### config.mk
export PLATFORM = ihp-sg13g2
export DESIGN_NAME = pipe_divider
export DESIGN_NICKNAME = d
export VERILOG_FILES = /design/src/rtl/pipe_divider.sv
export SDC_FILE = /design/constraint.sdc
export NUM_CORES = 1
export LEC_CHECK = 0
export BUFFER_PORTS_ARGS = -buffer_cell sg13g2_buf_4
export CAP_MARGIN = 20
export CORE_MARGIN = 20
export CORE_UTILIZATION = 50
export DETAILED_ROUTE_END_ITERATION = 10
export GPL_TIMING_DRIVEN = 0
export PLACE_DENSITY = 0.81
export RECOVER_POWER = 50
export SLEW_MARGIN = 15
export SYNTH_ARGS = -nofsm -noshare
export SYNTH_HDL_FRONTEND = slang
export SYNTH_SLANG_ARGS = --single-unit
### constraint.sdc
create_clock -name clk -period 4.7 [get_ports clk]
set_input_delay 0.235 -clock clk [delete_from_list [all_inputs] [get_ports clk]]
set_output_delay 0.235 -clock clk [all_outputs]
set_load 0.02 [all_outputs]
### src/rtl/pipe_divider.sv
// pipe_divider: WIDTH-stage restoring divider, one op/clk, valid/ready, signed option, div-by-zero flag, tag passthrough
module pipe_divider #(
  parameter int WIDTH = 8,
  parameter int TAG_W = 4,
  parameter bit SIGNED = 0
) (
  input  logic             clk,
  input  logic             reset,
  input  logic [WIDTH-1:0] x,
  input  logic [WIDTH-1:0] y,
  input  logic [TAG_W-1:0] tag_in,
  input  logic             in_valid,
  output logic             in_ready,
  output logic [WIDTH-1:0] quotient,
  output logic [WIDTH-1:0] remainder,
  output logic [TAG_W-1:0] tag_out,
  output logic             div_zero,
  output logic             out_valid,
  input  logic             out_ready
);
  logic [WIDTH:0] pr [WIDTH];
  logic [WIDTH:0] npr [WIDTH];
  logic [WIDTH-1:0] dq [WIDTH];
  logic [WIDTH-1:0] ndq [WIDTH];
  logic [WIDTH-1:0] d [WIDTH];
  logic [TAG_W-1:0] tg [WIDTH];
  logic [WIDTH-1:0] v, sx, sy, dz;
  logic adv, xn, yn;
  assign adv = !out_valid | out_ready;
  assign in_ready = adv;
  assign xn = SIGNED && x[WIDTH-1];
  assign yn = SIGNED && y[WIDTH-1];
  genvar k;
  generate
    for (k = 0; k < WIDTH; k++) begin : g_step
      logic [WIDTH+1:0] sh, diff;
      always_comb begin
        sh = {pr[k], dq[k][WIDTH-1]};
        diff = sh - (WIDTH+2)'(d[k]);
        npr[k] = diff[WIDTH+1] ? sh[WIDTH:0] : diff[WIDTH:0];
        ndq[k] = {dq[k][WIDTH-2:0], !diff[WIDTH+1]};
      end
    end
  endgenerate
  always_ff @(posedge clk) begin
    if (reset) begin
      v <= '0;
      out_valid <= 1'b0;
      quotient <= '0;
      remainder <= '0;
      tag_out <= '0;
      div_zero <= 1'b0;
    end else if (adv) begin
      v <= {v[WIDTH-2:0], in_valid};
      sx <= {sx[WIDTH-2:0], xn};
      sy <= {sy[WIDTH-2:0], yn};
      dz <= {dz[WIDTH-2:0], y == '0};
      pr[0] <= '0;
      dq[0] <= xn ? -x : x;
      d[0] <= yn ? -y : y;
      tg[0] <= tag_in;
      for (int i = 1; i < WIDTH; i++) begin
        pr[i] <= npr[i-1];
        dq[i] <= ndq[i-1];
        d[i] <= d[i-1];
        tg[i] <= tg[i-1];
      end
      out_valid <= v[WIDTH-1];
      quotient <= dz[WIDTH-1] ? '1 : (sx[WIDTH-1] ^ sy[WIDTH-1]) ? -ndq[WIDTH-1] : ndq[WIDTH-1];
      remainder <= sx[WIDTH-1] ? -WIDTH'(npr[WIDTH-1]) : WIDTH'(npr[WIDTH-1]);
      tag_out <= tg[WIDTH-1];
      div_zero <= dz[WIDTH-1];
    end
  end
endmodule

# After elaboration in Yosys (flattened, before gate mapping)
# Memories as Yosys holds them, arrays and structs flattened. A register that Yosys moved wholly into a read port is not among the register bits.
# Cells that the tools add are included.
# Widths: inputs -> output; s select.
[classes]
add_sub_neg = 8
mux = 12
bitwise_logic = 2
n_reduce_logical = 11
[op_table]
columns = ["cell", "n"]
rows = [
  ["$sub 10x8->10", 8],
  ["$mux 9", 7],
  ["$mux 8", 2],
  ["$logic_not 1->1", 9],
  ["$logic_not 8->1", 1],
  ["$mux 1", 3],
  ["$reduce_and 2->1", 1],
  ["$not 1->1", 1],
  ["$or 1x1->1", 1],
]
[word_totals]
register_bits = 34
ramBits = 232
out_inout_bits = 23
elab_cells = 43
n_memories = 4
[mem_list]
columns = ["name", "depth", "word_bits", "read_ports", "rd_clocked_by_memory_dff", "wr", "line", "text"]
rows = [
  ["pr", 8, 9, 8, 0, 8, "21", "logic [WIDTH:0] pr [WIDTH];"],
  ["d", 8, 8, 8, 0, 8, "25", "logic [WIDTH-1:0] d [WIDTH];"],
  ["dq", 8, 8, 8, 0, 8, "23", "logic [WIDTH-1:0] dq [WIDTH];"],
  ["tg", 8, 4, 8, 1, 8, "26", "logic [TAG_W-1:0] tg [WIDTH];"],
]

# Depth between registers and ports, before layout
# Gate-level depths: netlist (run 1).
[depth]
word_depth = 5
depth_mapped = 13

# Worst setup path after synthesis (run 1)
# OpenSTA, ideal clock, no wires.
[synth_path]
kind = "register -> register"
start = "memory pr[1][9] (netlist name)"
end = "memory pr[1][24] (netlist name)"
setup_time_ns = 0.120
t_arrival_ns = 1.488
required_ns = 4.580
setup_slack_ns = 3.092
stages_incl_launch_ff = 11
period_less_slack_ns = 1.608
path_cell_list = "dfrbpq_1 -> nand2b_2 -> a21oi_2 -> o21ai_1 -> a221oi_1 -> a22oi_1 -> nor4_2 -> xor2_1 -> buf_8 -> or4_2 -> nand3_1"
[synth_rtl]
columns = ["item", "line"]
rows = [
  ["from (decl)", "21"],
]

==> impl_metrics.csv, run 1 <==
group,metric,value,unit
die,num_io_pins,47,
synthesis,yosysMostFrequentCell,"dfrbpq_1",
cells_and_area,layout.cells.non_filler,1832,
cts,holdBufCountCts,0,
timing,slew_violations,0,
placed_design,gp_congestion,0.5026,
synthesis,netlist_top_cells_area,"dfrbpq_1, mux2_1, nand2_1",
cts,cts-root-buf,"buf_8",
timing,skew,0.008610,ns
drt,wl_per_cell,25.60,um
critical_path,path_common_cell,"nand4_1",
critical_path,cp_data_required_time,4.86,ns
critical_path,path_delay_family,"simple AND/OR/NAND/NOR gates",
cells_and_area,drive_gt1_frac,0.05622,
synthesis,synth_cell_type_count,38,
cts,cts_made_buffers,42,
cts,tritoncts,"done",
cts,cts_sinks,261,
global_route,grt_pass1_wl,72910,um
die,num_rows,58,
synthesis,syn-cell-area,24810,um^2
worst_hold_path,hold_path_class,"input pin to flop",
timing,rsz0062_at_grt,"false",
timing,hold_ws,0.1124,ns
die,die_area,69030,um^2
cells_and_area,syn_to_final_growth,19.43,%
drt,detail_route.vias_per_cell,5.937,
critical_path,critPathLaunchType,"flop",
cells_and_area,finalNetCount,1850,
critical_path,cpPeakStageDelay,0.29,ns
critical_path,cp_cell_sequence,"nor2b_1 -> o21ai_1 -> a22oi_1 -> a221oi_1 -> o21ai_1 -> buf_2 -> nand4_1 -> nand4_1 -> buf_1 -> buf_4 -> buf_1 -> nand3b_1 -> nand4_1",
timing,worstMarginPinSlew,0.4663,ns
synthesis,ys_seq_elements,261,
die,die_h,262.7,um
critical_path,arrival,2.45,ns
flow_run,cap_violations,0,
timing,relSlewSlack,0.8140,
power,powerDensity,264.8,nW/um^2
placed_design,pre_cts_slack,2.349,ns
cts,htree_levels,3,
power,p_leak,1391,nW
timing,hold_viol,0,
critical_path,critPathMaxFanout,8,
drt,antenna_left,0,
die,core_area,48720,um^2
timing,drv_fanout,0,
critical_path,cp-end-kind,"flop",
drt,wl_metal2,24990,um
critical_path,crit_type,"flop to flop",
drt,firstDrtPassIters,5,
cells_and_area,antennaDiodeCount,0,
placed_design,io_buffer_count,45,
drt,drc,0,
outcome,status,"completed",
cts,cts.repair.resized,0,
global_route,grt_usage,0.08918,
power,total_power,7.845,mW
synthesis,ys.flop_type,"dfrbpq_1",
synthesis,yosysTopAreaCell,"dfrbpq_1",
placed_design,dp.final_hpwl,36040,um
global_route,grt_max_degree,9,
drt,via_count,10880,
timing,setup_viol,0,
timing,finalWorstSetupSlack,2.404,ns
synthesis,ys_seq_area_frac,0.5155,
synthesis,syn_area_per_cell,17.48,um^2
synthesis,synth_top_cell_area_share,0.5155,
die,tap_cells,0,
critical_path,critPathBufInv,4,
cts,cts_buffer_depth,3,
power,ir_drop,6.404,mV
die,start_util,0.5091,
timing,timing.fmax,435.6,MHz
global_route,grt_pass1_vias,10660,
synthesis,synth_common_cells,"dfrbpq_1, nand2_1, mux2_1",
drt,wl_metal4,2835,um
timing,fin_crit,2.296,ns
drt,drtIter0Drc,785,
cells_and_area,final_core_util,0.6081,
cells_and_area,postLayoutCellArea,29630,um^2
drt,totalWireLength,46900,um
critical_path,critPathSlowestCell,"nor2b_1",
cts,worstSkewPairLatency,0.31,ns
synthesis,syn_inst,1419,
placed_design,dpl.cell_count,1782,
global_route,overflow,0,
cells_and_area,n_fill_cell,2408,
die,dieWidth,262.7,um
drt,metal3WireLength,19040,um
timing,tns,0,ns
placed_design,dpl_cell_area,27770,um^2
cts,path_clk_slew,0.03,ns
timing,min_period_over_period,0.4885,
synthesis,ys_warn_count,1,
global_route,antenna_found_initial,0,
cts,cts_setup_buffers,0,
==> cell families (layout without fill, tap and decap cells) <==
| family | count (synthesis) | count (layout) | synth area share |
|---|---|---|---|
| AO/OA/AOI/OAI | 241 | 241 | 0.09746 |
| XOR/XNOR | 70 | 70 | 0.04096 |
| buffers and inverters | 181 | 334 | 0.05457 |
| flip-flops | 261 | 261 | 0.5155 |
| multiplexers | 139 | 139 | 0.1017 |
| other | 1 | 261 | 0.0002926 |
| AND/OR/NAND/NOR | 526 | 526 | 0.1895 |
==> worst min-delay path: cells and delay by family <==
kind | cells | cell delay [ns]
buffers and inverters | 1 | 0.06
AO/OA/AOI/OAI | 1 | 0.05
AND/OR/NAND/NOR | 1 | 0.03
==> worst paths after layout <==
check                                   startpoint                   to  slack (ns)  cells past startpoint
worst max-delay path            d[0][16]$_DFFE_PP_  pr[0][27]$_DFFE_PP_        2.40                     13
worst min register to register  d[0][11]$_DFFE_PP_   d[0][19]$_DFFE_PP_        0.28                      2
worst min-delay path                      in_valid    v[0]$_SDFFE_PP0P_        0.11                      3
worst max register to register  d[0][16]$_DFFE_PP_  pr[0][27]$_DFFE_PP_        2.40                     13
==> flip-flops by register name, indices dropped and copies added (netlist names), 4 cells and up <==
register,cells
d,64
tag_out,4
dq,64
v,8
quotient,8
remainder,8
dz,8
pr,63
tg,32
==> layer usage <==
layer / part of all wire / track usage / up-vias
Metal3: 0.41 / 0.1296 / 386
Metal5: 0.00083 / 0 / -
Metal4: 0.060 / 0.007532 / 8
Metal1: - / - / 5678
Metal2: 0.53 / 0.2314 / 4805
==> where the power goes <==
group	total (mW)	internal, mW	switching (mW)
Sequential	3.94	3.71	0.230
Clock	2.05	1.39	0.664
Combinational	1.86	0.851	1.01
==> final cells by class <==
class                   count  area, um^2  share of cell area
flip-flops and latches    261       12790              0.4316
tie cells                 261        1894             0.06394
multi-input cells         976       10650              0.3595
clock buffers              50        2050             0.06920
plain buffers             115       979.8             0.03307
repair buffers            103       907.2             0.03062
inverters                  66       359.3             0.01213
==> cells in the final DEF (no fill, tap or decap), drive strengths merged, types with 26 or more instances in the layout <==
master    n
nand4    27
mux2    139
nor2     50
nand2   165
nand3    66
nor2b    40
nand2b   43
xnor2    54
tiehi   261
inv      66
o21ai   127
dfrbpq  261
nor3     55
a21oi    52
buf     267
a221oi   26
No activity file was read; power rests on OpenSTA's default activity.
==> run 2: changes to the inputs <==
--- a/config.mk
+++ b/config.mk
@@ -5,6 +5,7 @@
 export SDC_FILE = /design/constraint.sdc
 export NUM_CORES = 1
 export LEC_CHECK = 0
+export ABC_AREA = 1
 export BUFFER_PORTS_ARGS = -buffer_cell sg13g2_buf_4
 export CAP_MARGIN = 20
 export CORE_MARGIN = 20
==> constraint.sdc (replaced) <==
create_clock -name clk -period 2.15 [get_ports clk]
set_input_delay 0.1075 -clock clk [delete_from_list [all_inputs] [get_ports clk]]
set_output_delay 0.1075 -clock clk [all_outputs]
set_load 0.02 [all_outputs]
==> impl_metrics.csv, run 2 <==
group,metric,value,unit
outcome,status,"completed",
drt,detail_route.vias_per_cell,5.304,
placed_design,dp.final_hpwl,31380,um
drt,via_count,9685,
critical_path,critPathMaxFanout,8,
die,start_util,0.5155,
die,core_area,44310,um^2
die,num_io_pins,47,
timing,tns,0,ns
synthesis,syn_inst,1390,
flow_run,cap_violations,0,
cells_and_area,drive_gt1_frac,0.06900,
critical_path,timing.rr.start,"d[1][9]$_DFFE_PP_",
global_route,overflow,0,
timing,skew,0.006871,ns
power,p_leak,1209,nW
timing,rsz0062_at_grt,"false",
drt,wl_per_cell,22.23,um
cells_and_area,finalNetCount,1844,
placed_design,dpl_cell_area,25800,um^2
drt,drc,0,
timing,hold_viol,0,
synthesis,yosysMostFrequentCell,"nand2_1",
placed_design,gp_congestion,0.4975,
critical_path,crit_type,"flop to flop",
global_route,antenna_found_initial,0,
die,num_rows,55,
critical_path,rrSetupSlack,0.16,ns
cts,path_clk_slew,0.03,ns
cells_and_area,largestRegisters,"d (64), dq (64), pr (63)",
critical_path,critPathLaunchType,"flop",
timing,finalWorstSetupSlack,0.1552,ns
die,tap_cells,0,
critical_path,r2r.worst_path.cells,19,
synthesis,yosysTopAreaCell,"dfrbpq_1",
cts,worstSkewPairLatency,0.31,ns
die,dieWidth,253.7,um
synthesis,netlist_top_cells_area,"dfrbpq_1, nand2_1, o21ai_1",
worst_hold_path,holdPathEnd,"remainder[0]$_SDFFE_PP0P_",
timing,fin_crit,1.995,ns
global_route,grt_max_degree,9,
synthesis,ys.flop_type,"dfrbpq_1",
drt,antenna_left,0,
worst_hold_path,hold_path_class,"input pin to flop",
global_route,grt_pass1_vias,9532,
cts,cts_sinks,261,
worst_hold_path,holdPathStages,4,
global_route,grt_pass1_wl,63120,um
cts,cts_buffer_depth,3,
critical_path,cp_data_required_time,2.32,ns
timing,timing.fmax,501.3,MHz
worst_hold_path,min_from,"out_ready",
cells_and_area,postLayoutCellArea,28050,um^2
critical_path,crit_start,"d[1][9]$_DFFE_PP_",
placed_design,io_buffer_count,46,
timing,setup_viol,0,
global_route,grt_usage,0.08256,
cts,htree_levels,3,
drt,firstDrtPassIters,4,
timing,slew_violations,0,
cells_and_area,syn_to_final_growth,22.80,%
synthesis,ys_warn_count,1,
placed_design,pre_cts_slack,0.1081,ns
critical_path,r2r_end,"pr[1][24]$_DFFE_PP_",
synthesis,syn_area_per_cell,16.43,um^2
timing,relSlewSlack,0.7879,
cells_and_area,final_cell_mix,"nand2_1, dfrbpq_1, tiehi",
drt,drtIter0Drc,463,
die,die_area,64380,um^2
synthesis,ys_seq_area_frac,0.5598,
cts,cts_made_buffers,42,
synthesis,syn-cell-area,22840,um^2
critical_path,arrival,2.17,ns
cts,cts-root-buf,"buf_8",
cells_and_area,antennaDiodeCount,0,
synthesis,synth_top_cell_area_share,0.5598,
synthesis,ys_seq_elements,261,
timing,worstMarginPinSlew,0.5319,ns
die,die_h,253.7,um
cts,tritoncts,"done",
synthesis,synth_cell_type_count,26,
critical_path,cp-end-kind,"flop",
power,ir_drop,14.88,mV
power,powerDensity,589.4,nW/um^2
timing,drv_fanout,0,
timing,min_period_over_period,0.9278,
synthesis,synth_common_cells,"nand2_1, dfrbpq_1, inv_1",
cells_and_area,final_common_cell,"nand2_1",
drt,totalWireLength,40600,um
run 2: changes by cell type after synthesis, sizes merged, moves of 18 or more:
cell,change
a221oi,-26
a22oi,-23
buf,-56
inv,+94
mux2,-77
nand2,+178
nand2b,-28
nand4,-25
nor2,+53
nor2b,-35
nor3,-55
o21ai,+25
or4,-18
xnor2,+23
run 2: power by group:
group / total [mW] / internal (mW) / switching [mW]
clock network: 4.49 / 3.03 / 1.46
registers: 8.42 / 7.97 / 0.449
logic: 3.62 / 1.54 / 2.07
total: 16.5 / 12.5 / 3.99
run 2: area by class of cell:
| cell class | instances | area [um^2] |
|---|---|---|
| fillers | 2147 | 16260 |
| plain buffers | 59 | 566.1 |
| tie cells | 261 | 1894 |
| clock buffers | 50 | 2050 |
| flip-flops and latches | 261 | 12790 |
| inverters | 160 | 872.7 |
| repair buffers | 126 | 1294 |
| multi-input cells | 909 | 8584 |
run 2: through the flow:
step                      hold WS, ns  std cells  power, mW  utilization
after global placement         0.2458       1696      11.80       0.5731
after CTS                     0.03172       1824      16.60       0.6367
after detailed placement       0.2462       1752      12.07       0.5823
after floorplan                0.1602       1650      11.13            -
final                         0.04804       1826      16.53       0.6330
after global routing          0.03083       1826      17.24       0.6330
run 2: worst max-delay path: stages, from the launching register on:
cell and delay (ns):
dfrbpq_1 0.21, xnor2_1 0.14, nand2_1 0.08, o21ai_1 0.08, nand2_1 0.08, o21ai_1 0.09, nand2_1 0.08, nand2_1 0.07
nand2_1 0.07, nand2_2 0.05, nand2_1 0.07, nand3_1 0.07, nand3_1 0.09, nand3_1 0.13, nand2_2 0.13, buf_8 0.11
buf_2 0.12, nand2_1 0.05, nand3_1 0.09, o21ai_1 0.06
run 2: how the worst max path moves through the flow:
stage,endpoint,slack (ns),cells after the start
finish,pr[1][24]$_DFFE_PP_,0.16,19
global route,pr[1][24]$_DFFE_PP_,0.003,19
CTS,dq[0][7]$_DFFE_PP_,0.07,10
detailed placement,dq[1][31]$_DFFE_PP_,0.11,10
global placement,remainder[6]$_SDFFE_PP0P_,0.39,17
floorplan,pr[0][33]$_DFFE_PP_,0.60,21
run 2: cells by family (layout without fill, tap and decap cells):
kind of cell | count (synthesis) | in the layout | synth area share
and+or+nand+nor | 541 | 541 | 0.1851
DFF | 261 | 261 | 0.5598
AOI/OAI and AO/OA | 224 | 224 | 0.08953
buffers and inverters | 219 | 395 | 0.06387
xor gates and xnor gates | 82 | 82 | 0.05211
muxes | 62 | 62 | 0.04925
other | 1 | 261 | 0.0003178
run 2: per-layer routing:
metal	vias to the layer above	global-route usage	routed length [um]
Metal1	5265	-	-
Metal2	4157	0.2097	21510
Metal3	261	0.1290	17380
Metal4	2	0.0001341	1707
Metal5	-	0	3
run 2: repair_timing:
action / CTS / global route
hold buffers: 22 / 0
setup endpoints to repair: 0 / 40
setup buffers: 0 / 2
resized for setup: 0 / 9
endpoints found under the hold margin: 23 / 0
